--- src/rtl/apb_slave_regbank.sv ---
// rtl/apb_slave_regbank.sv - APB4 completer fronting a bank of software-visible registers
// Byte strobes, configurable wait states, RO/privileged masks and PSLVERR responses.
module apb_slave_regbank #(
  parameter int                    ADDR_WIDTH  = 8,
  parameter int                    DATA_WIDTH  = 32,
  parameter int                    NUM_REGS    = 8,
  parameter int                    WAIT_STATES = 0,
  parameter logic [NUM_REGS-1:0]   RO_MASK     = '0,
  parameter logic [NUM_REGS-1:0]   PRIV_MASK   = '0,
  parameter logic [DATA_WIDTH-1:0] RESET_VAL   = '0
) (
  input  logic                           PCLK,
  input  logic                           PRESET,
  input  logic                           PSEL,
  input  logic                           PENABLE,
  input  logic [2:0]                     PPROT,
  input  logic                           PWRITE,
  input  logic [DATA_WIDTH/8-1:0]        PSTRB,
  input  logic [ADDR_WIDTH-1:0]          PADDR,
  input  logic [DATA_WIDTH-1:0]          PWDATA,
  output logic [DATA_WIDTH-1:0]          PRDATA,
  output logic                           PREADY,
  output logic                           PSLVERR,
  output logic [NUM_REGS*DATA_WIDTH-1:0] reg_q,
  input  logic [NUM_REGS*DATA_WIDTH-1:0] hw_in
);

  localparam int         NB    = DATA_WIDTH / 8;
  localparam int         OFS   = $clog2(NB);
  localparam int         IDX_W = ADDR_WIDTH - OFS;
  localparam logic [3:0] WS    = 4'(WAIT_STATES);

  typedef enum logic [1:0] {S_IDLE, S_WAIT, S_RESP} state_e;

  state_e                  state_q, state_d;
  logic [3:0]              cnt_q, cnt_d;
  logic [ADDR_WIDTH-1:0]   addr_q, addr_d;
  logic                    write_q, write_d;
  logic [DATA_WIDTH-1:0]   wdata_q, wdata_d;
  logic [NB-1:0]           strb_q, strb_d;
  logic                    priv_q, priv_d;
  logic [DATA_WIDTH-1:0]   prdata_q, prdata_d;
  logic                    pready_q, pready_d;
  logic                    pslverr_q, pslverr_d;
  logic [DATA_WIDTH-1:0]   regs_q [NUM_REGS];
  logic [DATA_WIDTH-1:0]   regs_d [NUM_REGS];

  logic                    setup;
  logic                    complete;
  logic [ADDR_WIDTH-1:0]   dec_addr;
  logic                    dec_write;
  logic                    dec_priv;
  logic [IDX_W-1:0]        dec_idx;
  logic [IDX_W-1:0]        wr_idx;
  logic                    misalign;
  logic                    hit;
  logic                    hit_ro;
  logic                    hit_priv;
  logic [DATA_WIDTH-1:0]   hit_data;
  logic                    dec_err;
  logic                    unused_pprot;

  assign unused_pprot = ^PPROT[2:1];
  assign setup        = PSEL && !PENABLE;

  // With zero wait states the response is built from the live setup-phase bus;
  // otherwise from the copy captured at the end of setup.
  assign dec_addr  = (state_q == S_IDLE) ? PADDR    : addr_q;
  assign dec_write = (state_q == S_IDLE) ? PWRITE   : write_q;
  assign dec_priv  = (state_q == S_IDLE) ? PPROT[0] : priv_q;
  assign dec_idx   = dec_addr[ADDR_WIDTH-1:OFS];
  assign wr_idx    = addr_q[ADDR_WIDTH-1:OFS];

  generate
    if (OFS > 0) begin : g_align
      assign misalign = |dec_addr[OFS-1:0];
    end else begin : g_no_align
      assign misalign = 1'b0;
    end
  endgenerate

  always_comb begin
    hit      = 1'b0;
    hit_ro   = 1'b0;
    hit_priv = 1'b0;
    hit_data = '0;
    for (int i = 0; i < NUM_REGS; i++) begin
      if (32'(dec_idx) == i) begin
        hit      = 1'b1;
        hit_ro   = RO_MASK[i];
        hit_priv = PRIV_MASK[i];
        hit_data = RO_MASK[i] ? hw_in[i*DATA_WIDTH +: DATA_WIDTH] : regs_q[i];
      end
    end
  end

  assign dec_err = !hit || misalign || (dec_write && hit_ro) || (!dec_priv && hit_priv);

  always_comb begin
    state_d   = state_q;
    cnt_d     = cnt_q;
    addr_d    = addr_q;
    write_d   = write_q;
    wdata_d   = wdata_q;
    strb_d    = strb_q;
    priv_d    = priv_q;
    prdata_d  = '0;
    pready_d  = 1'b0;
    pslverr_d = 1'b0;
    complete  = 1'b0;

    case (state_q)
      S_IDLE: begin
        if (setup) begin
          addr_d  = PADDR;
          write_d = PWRITE;
          wdata_d = PWDATA;
          strb_d  = PSTRB;
          priv_d  = PPROT[0];
          if (WS == 4'd0) begin
            complete = 1'b1;
          end else begin
            state_d = S_WAIT;
            cnt_d   = 4'd1;
          end
        end
      end
      S_WAIT: begin
        if (!PSEL) begin
          state_d = S_IDLE;
          cnt_d   = '0;
        end else if (cnt_q == WS) begin
          complete = 1'b1;
        end else begin
          cnt_d = cnt_q + 4'd1;
        end
      end
      S_RESP:  state_d = S_IDLE;
      default: state_d = S_IDLE;
    endcase

    if (complete) begin
      state_d   = S_RESP;
      cnt_d     = '0;
      pready_d  = 1'b1;
      pslverr_d = dec_err;
      prdata_d  = (!dec_write && !dec_err) ? hit_data : '0;
    end
  end

  // Writes commit at the end of RESP, one byte lane per strobe bit.
  always_comb begin
    for (int i = 0; i < NUM_REGS; i++) begin
      regs_d[i] = regs_q[i];
      if (state_q == S_RESP && write_q && !pslverr_q && !RO_MASK[i] && 32'(wr_idx) == i) begin
        for (int b = 0; b < NB; b++) begin
          if (strb_q[b]) begin
            regs_d[i][b*8 +: 8] = wdata_q[b*8 +: 8];
          end
        end
      end
      if (RO_MASK[i]) begin
        regs_d[i] = '0;
      end
    end
  end

  always_ff @(posedge PCLK) begin
    if (PRESET) begin
      state_q   <= S_IDLE;
      cnt_q     <= '0;
      addr_q    <= '0;
      write_q   <= 1'b0;
      wdata_q   <= '0;
      strb_q    <= '0;
      priv_q    <= 1'b0;
      prdata_q  <= '0;
      pready_q  <= 1'b0;
      pslverr_q <= 1'b0;
      for (int i = 0; i < NUM_REGS; i++) begin
        regs_q[i] <= RO_MASK[i] ? '0 : RESET_VAL;
      end
    end else begin
      state_q   <= state_d;
      cnt_q     <= cnt_d;
      addr_q    <= addr_d;
      write_q   <= write_d;
      wdata_q   <= wdata_d;
      strb_q    <= strb_d;
      priv_q    <= priv_d;
      prdata_q  <= prdata_d;
      pready_q  <= pready_d;
      pslverr_q <= pslverr_d;
      regs_q    <= regs_d;
    end
  end

  always_comb begin
    for (int i = 0; i < NUM_REGS; i++) begin
      reg_q[i*DATA_WIDTH +: DATA_WIDTH] = regs_q[i];
    end
  end

  assign PRDATA  = prdata_q;
  assign PREADY  = pready_q;
  assign PSLVERR = pslverr_q;

endmodule

--- config.mk ---
export PLATFORM = asap7
export DESIGN_NAME = apb_slave_regbank
export DESIGN_NICKNAME = d
export VERILOG_FILES = /design/src/rtl/apb_slave_regbank.sv
export SDC_FILE = /design/constraint.sdc
export NUM_CORES = 1
export LEC_CHECK = 0
export BUFFER_PORTS_ARGS = -buffer_cell BUFx2_ASAP7_75t_R
export CAP_MARGIN = 20
export CORE_ASPECT_RATIO = 0.6
export CORE_MARGIN = 1.5
export CORE_UTILIZATION = 45
export CORNER = TC
export DETAILED_ROUTE_END_ITERATION = 10
export GPL_ROUTABILITY_DRIVEN = 1
export GPL_TIMING_DRIVEN = 1
export MAX_ROUTING_LAYER = M5
export PLACE_DENSITY = 0.79
export SLEW_MARGIN = 20
export SYNTH_ARGS = -nofsm -noshare
export SYNTH_HDL_FRONTEND = slang
export SYNTH_SLANG_ARGS = --single-unit
export TNS_END_PERCENT = 50
--- constraint.sdc ---
# times in ps, capacitances in fF
create_clock -name PCLK -period 460 [get_ports PCLK]
set_input_delay 23 -clock PCLK [delete_from_list [all_inputs] [get_ports PCLK]]
set_output_delay 23 -clock PCLK [all_outputs]
set_load 3 [all_outputs]
# Yosys cells after proc, flatten, opt, wreduce, memory -nomap -nowiden

Index checks and enable logic that the tools add are counted.

Register bits: 341
Latch bits: 0
Memory bits (writable): 0
Bits in read-only memories: 0
Output and inout bits: 290
Word-level logic and storage cells: 156
Memories kept: 0

Add/subtract/negate cells: 1
Multiply operators: 0
Divide/modulo/power cells: 0
$lt $le $gt $ge: 0
Equality and inequality tests: 20
Shift-type cells: 0
Mux-type cells: 28
Bitwise operators: 3
Reductions and logical operators: 62

Operators by type and width:

| cell                | count |
|---|---|
| $mux 32             | 8 |
| $reduce_and 2->1    | 36 |
| $eq 6x3->1 const B  | 8 |
| $eq 6x2->1 const B  | 4 |
| $mux 1              | 13 |
| $eq 6x1->1 const B  | 2 |
| $logic_and 1x1->1   | 12 |
| $logic_not 6->1     | 2 |
| $mux 4              | 2 |
| $mux 8              | 1 |
| $ne 2x2->1 const B  | 3 |
| $reduce_or 2->1     | 3 |
| $logic_not 1->1     | 5 |
| $add 4x1->4 const B | 1 |
| $logic_not 4->1     | 1 |
| $mux 2              | 2 |
| $pmux 2 s2          | 1 |
| $ne 3x3->1 const B  | 1 |
| $not 1->1           | 3 |
| $reduce_or 3->1     | 1 |
| $eq 2x1->1 const B  | 1 |
| $eq 2x2->1 const B  | 1 |
| $logic_not 2->1     | 1 |
| $pmux 1 s2          | 1 |
| $logic_or 1x1->1    | 1 |

# Depth between registers and ports, before layout

Gate-level depths: netlist of run 1.

Word-level depth: 17
Gate-level depth with buffers: 9

# Worst setup path before layout of run 1

No wires, ideal clock.

Path kind: flip-flop to flip-flop
Start point: reg addr_q[7]
End point: reg regs_q, in the netlist reg_q[72]
Arrival time: 304.9 ps
Slack: 135.0 ps
Cell stages (with the launch flop): 9
Path buffers: 2
Period minus slack after synthesis: 325.0 ps
Path through: DFFHQNx1 -> NAND2x2 -> OR5x2 -> OR2x6 -> OR3x1 -> BUFx6f -> BUFx12f -> NOR2x1 -> OA211x2

Longest elaborated chain between the ends: 3

Ends and longest elaborated chain:

| what                          | line | RTL |
|---|---|---|
| start, declared               | 37   | `logic [ADDR_WIDTH-1:0] addr_q, addr_d;` |
| start signal, assigned        | 186  | `addr_q <= addr_d;` |
| $eq 6x2->1                    | 155  | `if (state_q == S_RESP && write_q && !pslverr_q && !RO_MASK[i] && 32'(wr_idx) == i) begin` |
| $logic_and 1x1->1             | 155  |  |
| $reduce_and 2->1 (no line)    | -    |  |
| end signal, assigned by index | 181  | `regs_q[i] <= RO_MASK[i] ? '0 : RESET_VAL;` |
| end signal, assigned          | 194  | `regs_q <= regs_d;` |
| end, declared                 | 45   | `logic [DATA_WIDTH-1:0] regs_q [NUM_REGS];` |

Every way passes these cells.
A chain may end at the register's enable or synchronous reset.

# Final worst setup path of run 1

Start point: reg state_q[1]
End point: reg prdata_q[23], in the netlist PRDATA[23]

Longest elaborated chain between the ends: 17

Ends and longest elaborated chain:

| what                      | line        | RTL |
|---|---|---|
| start, declared           | 35          | `state_e state_q, state_d;` |
| start signal, assigned    | 184         | `state_q <= state_d;` |
| $logic_not 2->1           | 68, 69, 112 |  |
| $mux 8                    | 68          | `assign dec_addr = (state_q == S_IDLE) ? PADDR : addr_q;` |
| $logic_not 6->1           | 88          | `if (32'(dec_idx) == i) begin` |
| $mux 1 (8 in a row)       | 88          |  |
| $logic_not 1->1           | 97          | `assign dec_err = !hit \|\| misalign \|\| (dec_write && hit_ro) \|\| (!dec_priv && hit_priv);` |
| $logic_or 1x1->1          | 97          |  |
| $logic_not 1->1           | 147         | `prdata_d = (!dec_write && !dec_err) ? hit_data : '0;` |
| $logic_and 1x1->1         | 147         |  |
| $not 1->1 (no line)       | -           |  |
| $reduce_or 3->1 (no line) | -           |  |
| end signal, assigned      | 191         | `prdata_q <= prdata_d;` |
| end, declared             | 42          | `logic [DATA_WIDTH-1:0] prdata_q, prdata_d;` |

Parallel ways exist; a longest one is shown, timed or not.

==> results.py, run 1 <==
metrics = {
    "sta": {
        "setup-tns-final_ps": 0,
        "layout_worst_path_cycle_share": 0.8580,
        "clock.fmax_ghz": 2.534,
        "timing.final.crit_period_ps": 394.7,
        "max_slew.worst_pin.slew_ps": 212.1,
        "slew_headroom": 0.3373,
        "finalSetupViolations": 0,
        "worst_setup_slack_after_layout_ps": 65.32,
        "report.final.hold_viol_count": 0,
        "report.final.slew_viol_count": 0,
        "grt_setup_unrepaired": "no",
        "finalClockSkew_ps": 9.542,
    },
    "setup_path": {
        "critical_path_class": "reg -> reg",
        "cp.required_ps": 538,
        "worstRegToRegCells": 7,
        "worst-path-max-fanout": 20,
        "timing.rr.end": "PRDATA[23]",
        "ff2ff_setup_slack_ps": 65,
        "timing.critical_path.from_type": "register",
        "critPathCaptureType": "register",
        "crit-reg2reg-launch": "state_q[1]",
        "signal_arrival_time_at_the_worst_endpoint_ps": 472,
    },
    "drt": {
        "drtPass1Iterations": 7,
        "drt_drc_violations_left": 0,
        "post_drt_via_cell_ratio": 7.939,
        "drt_iter0_drc": 466,
        "drt-wirelength-per-cell_um": 2.932,
        "postRouteAntennaNets": 0,
        "route.vias.total": 17970,
        "postRouteWirelength_mm": 6.639,
    },
    "synthesis": {
        "synth_largest_type_area_fraction": 0.4374,
        "synth-seq-area-share": 0.4374,
        "yosysWarningCount": 1,
        "netlist_area_sq_um": 224.0,
        "synth.largest_area_cell": "DFFHQNx1",
        "synth-seq-cells": 336,
        "synth.lib_cells_used.distinct": 35,
        "synth_cells": 1736,
        "syn-num-nets": 2044,
        "syn-mean-instance-area_sq_um": 0.1290,
        "dominantRegCellSynth": "DFFHQNx1",
        "fraction_of_synthesis_flops_using_an_asynchronous_set_or_reset_pin": 0,
        "synth.area.top_cells": "DFFHQNx1 44%, OA211x2 16%, NAND2x1 9.5%",
    },
    "cells_and_area": {
        "multi_input_comb_area_sq_um": 97.86,
        "nFillCells": 2483,
        "diodes": 0,
        "finish.net_count": 2405,
        "post_route_cells_drive_above_1_share": 0.4373,
        "final_non_filler_cells": 2264,
        "final_common_cell": "BUFx2",
        "area_growth_pct": 15.77,
        "register_area_sq_um": 97.98,
        "layout.cells.most_common_list": "469 x BUFx2, 336 x DFFHQNx1, 328 x INVx1, 306 x OA211x2, 242 x NAND2x1",
    },
    "clock_tree": {
        "clock-sinks": 336,
        "clkLatencyLatePin_ps": 88,
        "cts_buffer_depth": 3,
        "cts_root_buf": "BUFx8",
        "number_of_buffers_created_by_cts": 17,
        "clk_pin_slew_worst_paths_ps": 19,
        "cts.repair.resized": 0,
        "cts_tree": "done",
        "htreeDepth": 1,
    },
    "place": {
        "port_buffers": 338,
        "place.detailed.hpwl_mm": 4.978,
        "detailedPlace.worstSlack_ps": 72.05,
        "place_inst": 2107,
        "gpl.final_weighted_congestion": 0.6510,
    },
    "min_path": {
        "hp-start": "PSTRB[0]",
        "hold_path_end": "strb_q[0]",
        "hold_path.class": "in -> reg",
        "hold_path_depth": 4,
    },
    "floorplan": {
        "core.rowCount": 63,
        "die_area_sq_um": 645.0,
        "die_x_um": 31.80,
        "initial_utilization": 0.4575,
        "die_height_um": 20.28,
        "num_io_pins": 598,
        "core_area_sq_um": 489.6,
    },
    "power_and_ir_drop": {
        "power-per-cell-area_mw_per_mm2": 6077,
        "irDropWorstVdd_uv": 3685,
        "total_power_uw": 1576,
        "p_leak_uw": 0.2659,
    },
    "flow_run": {
        "max_cap_violations": 0,
    },
    "global_route": {
        "first_pass_grt_wire_length_mm": 9.395,
        "number_of_global_route_vias_before_repair": 15600,
        "gr_usage_total": 0.1533,
        "pin_count_of_the_biggest_net_entering_global_routing": 101,
        "grt.overflow.total": 0,
    },
    "run_status": {
        "outcome": "complete, no violations",
    },
}
synthesized netlist by cell type, types with 2 or more instances:
library cell / n
OR3x1: 87
OR2x2: 12
OA21x2: 3
OAI21x1: 2
AOI22x1: 4
OR4x2: 3
AO22x1: 2
INVx1: 329
OA31x2: 2
OA211x2: 306
OR5x1: 2
BUFx4f: 2
INVx2: 3
AND3x1: 10
BUFx2: 102
OAI22x1: 98
DFFHQNx1: 336
OR4x1: 31
AO32x1: 2
NOR2x1: 24
NOR2x2: 12
BUFx3: 40
AO21x1: 10
OA22x2: 12
AO222x2: 4
AO221x1: 4
NAND2x1: 242
AOI21x1: 5
BUFx6f: 15
AND2x2: 27
through the flow:
stage	utilization	hold WS, ps	cell area (sq um)
5_1_grt	0.5296	0.1230	259.3
6_report	0.5296	4.229	259.3
3_5_place_dp	0.4970	51.36	243.3
4_1_cts	0.5283	0.1787	258.6
3_3_place_gp	0.4970	50.75	243.3
2_1_floorplan	-	20.41	224.0
how the worst max path moves through the flow:
stage / to / startpoint / slack, ps
finish: PRDATA[23] / state_q[1] / 65
CTS: PRDATA[23] / state_q[1] / 67
floorplan: reg_q[72] / addr_q[7] / 135
global placement: PRDATA[5] / state_q[1] / 74
detailed placement: PRDATA[5] / state_q[1] / 72
global route: PRDATA[18] / state_q[1] / 58
per-layer routing:
layer / vias to the layer above / global-route usage / wire length, um
M1: 6523 / - / -
M2: 9638 / 0.2816 / 2398
M3: 1533 / 0.2184 / 2875
M4: 279 / 0.05423 / 1077
M5: 0 / 0.02337 / 287
M6: 0 / - / 0
M7: - / - / 0
flip-flops by register name, summed over array words and instances (netlist names):
signal   flops
reg_q      256
PRDATA      32
wdata_q     32
addr_q       8
strb_q       4
PREADY       1
PSLVERR      1
state_q      1
write_q      1
worst max-delay path, stage by stage (launching register included):
cell and delay [ps]:
DFFHQNx1 58, INVx2 29, OR3x1 55, AO222x2 105
BUFx3 53, OAI22x1 17, OR4x1 39, AND2x2 20
report_power, final:
group          internal, uW  leakage (uW)  total [uW]  switching [uW]
Sequential              874        0.0737         895            20.8
Combinational          42.9         0.182        98.8            55.6
Clock                   287       0.00994         582             296
Total                  1200         0.266        1580             372
cell type report:
type                            count  share of cell area
Clock buffer                       25             0.02418
Clock inverter                      3            0.001125
Timing Repair Buffer              502              0.1453
Multi-Input combinational cell    908              0.3774
Inverter                          332             0.05634
Sequential cell                   336              0.3778
Tap cell                          158             0.01777
timing repair:
action / 4_1_cts / 5_1_grt
hold buffers: 120 / 9
endpoints found under the hold margin: 48 / 9
setup buffers: 0 / 0
endpoints found under the setup margin: 0 / 0
kinds of logic (layout without fill, tap and decap cells):
| kind of cell | Yosys count | after routing | synth area share |
|---|---|---|---|
| buf+inv | 492 | 862 | 0.1258 |
| compound gates | 455 | 455 | 0.2532 |
| flops | 336 | 336 | 0.4374 |
| simple gates | 453 | 453 | 0.1836 |
Note: power is estimated with default switching activity, not from simulation.
==> run 2, diff against run 1 <==
CTS_BUF_LIST = BUFx16f_ASAP7_75t_R   (was not set)
RECOVER_POWER = 100   (was not set)
==> results.py, run 2 (same netlist as run 1, synthesis figures left out) <==
metrics = {
    "place": {
        "place.detailed.hpwl_mm": 4.978,
        "gpl.final_weighted_congestion": 0.6510,
        "port_buffers": 338,
        "detailedPlace.worstSlack_ps": 72.05,
    },
    "cells_and_area": {
        "diodes": 0,
        "area_growth_pct": 13.80,
        "postLayoutCoreUtil": 0.5206,
        "post_route_cells_drive_above_1_share": 0.4169,
        "final_common_cell": "BUFx2",
        "layout.cells.most_common_list": "437 x BUFx2, 336 x DFFHQNx1, 332 x INVx1, 306 x OA211x2, 242 x NAND2x1",
        "finish.net_count": 2364,
        "register_area_sq_um": 97.98,
        "multi_input_comb_area_sq_um": 97.03,
        "largest_register_ffs": 256,
        "nFillCells": 2479,
    },
    "clock_tree": {
        "number_of_buffers_created_by_cts": 17,
        "clkLatencyLatePin_ps": 75,
        "cts_tree": "done",
        "htreeDepth": 1,
        "clk_pin_slew_worst_paths_ps": 19,
        "cts.repair.resized": 0,
        "clock-sinks": 336,
        "cts_root_buf": "BUFx16f",
        "cts.hold.buffers_added": 87,
        "cts_buffer_depth": 3,
        "cts_post_setup_buffers_inserted": 0,
    },
    "sta": {
        "timing.final.crit_period_ps": 420.8,
        "report.final.slew_viol_count": 0,
        "max_slew.worst_pin.slew_ps": 223.1,
        "clock.fmax_ghz": 2.376,
        "setup-tns-final_ps": 0,
        "finalClockSkew_ps": 10.19,
        "layout_worst_path_cycle_share": 0.9149,
        "finalSetupViolations": 0,
        "slew_headroom": 0.3029,
        "grt_setup_unrepaired": "no",
        "report.final.hold_viol_count": 0,
        "worst_setup_slack_after_layout_ps": 39.17,
    },
    "global_route": {
        "gr_usage_total": 0.1523,
        "number_of_global_route_vias_before_repair": 15380,
        "pin_count_of_the_biggest_net_entering_global_routing": 101,
        "groute.layer.m4.usage": 0.05494,
        "gr-max-usage-layer": "M2",
        "grtUsagem3": 0.2163,
        "grt.overflow.total": 0,
        "global_route.usage.m2": 0.2793,
        "first_pass_grt_wire_length_mm": 9.322,
    },
    "floorplan": {
        "die_height_um": 20.28,
        "num_io_pins": 598,
        "core_area_sq_um": 489.6,
        "die_x_um": 31.80,
        "die_area_sq_um": 645.0,
        "core.rowCount": 63,
        "initial_utilization": 0.4575,
    },
    "power_and_ir_drop": {
        "total_switching_power_uw": 374.3,
        "power.share.switching": 0.2392,
        "seq_power_share": 0.572,
        "clkPwrFrac": 0.370,
        "power-per-cell-area_mw_per_mm2": 6139,
        "irDropWorstVdd_uv": 3676,
        "cell_internal_pwr_uw": 1190,
        "comb_power_share": 0.058,
        "p_leak_uw": 0.2597,
    },
    "setup_path": {
        "timing.critical_path.mode_cell": "BUFx2",
        "crit_buf_inv": 2,
        "timing.critical_path.from_type": "register",
        "critPathCaptureType": "register",
        "max_stage_delay_ps": 74,
        "signal_arrival_time_at_the_worst_endpoint_ps": 476,
        "largest_delay_share_family_worst_path": "simple AND/OR/NAND/NOR gates",
        "critical_path.cell_chain": "BUFx2, OR5x2, OR4x1, BUFx2, NOR2x1, OA211x2",
        "worst-path-max-fanout": 21,
        "critical_path_class": "reg -> reg",
        "cp.required_ps": 516,
        "crit_path_top_delay_cell": "OR4x1",
    },
    "flow_run": {
        "max_cap_violations": 0,
    },
    "drt": {
        "drtPass1Iterations": 4,
        "drt-wirelength-per-cell_um": 2.960,
        "postRouteWirelength_mm": 6.580,
        "drt_drc_violations_left": 0,
        "postRouteAntennaNets": 0,
        "route.vias.total": 17730,
        "drt_iter0_drc": 471,
        "post_drt_via_cell_ratio": 7.975,
    },
    "run_status": {
        "outcome": "complete, no violations",
    },
    "min_path": {
        "hold_path.class": "in -> reg",
    },
}
==> run 2: path summary, 6_finish.rpt <==
check	cells past startpoint	startpoint	slack (ps)	to
max	6	state_q[1]	39	reg_q[50]
min	3	PADDR[2]	4	addr_q[2]
max reg2reg	6	state_q[1]	39	reg_q[50]
min reg2reg	2	reg_q[14]	72	PRDATA[14]
==> run 2: routing by layer <==
layer,routed length [um],part of all wire
M3,2829,0.43
M7,0,0
M2,2459,0.37
M4,1003,0.15
M5,287,0.044
M6,0,0
==> run 2: final cells by class <==
type                            instances  share of cell area
Timing Repair Buffer                  461              0.1344
Multi-Input combinational cell        908              0.3807
Clock inverter                         10            0.002631
Inverter                              332             0.05720
Tap cell                              158             0.01808
Sequential cell                       336              0.3844
Clock buffer                           18             0.02265
==> run 2: metrics by stage <==
step	total power, uW	hold WS [ps]	instance area (sq um)	cells
after floorplan	993.8	20.41	224.0	1736
after global placement	1004	50.75	243.3	2107
after detailed placement	1005	51.36	243.3	2107
after CTS	1567	1.065	256.1	2222
after global routing	1591	1.278	254.9	2223
final	1565	4.009	254.9	2223
==> run 2: power by group through the flow <==
stage / clock [uW] / sequential [uW] / combinational (uW)
after global placement: 0 / 927 / 76.6
after CTS: 580 / 897 / 90.4
after floorplan: 0 / 910 / 84.3
after global routing: 603 / 894 / 94.7
after detailed placement: 0 / 927 / 77.7
final: 579 / 895 / 90.7
==> run 2: worst min-delay path, stage by stage <==
cell	delay (ps)
BUFx2	16
BUFx2	21
OA211x2	31
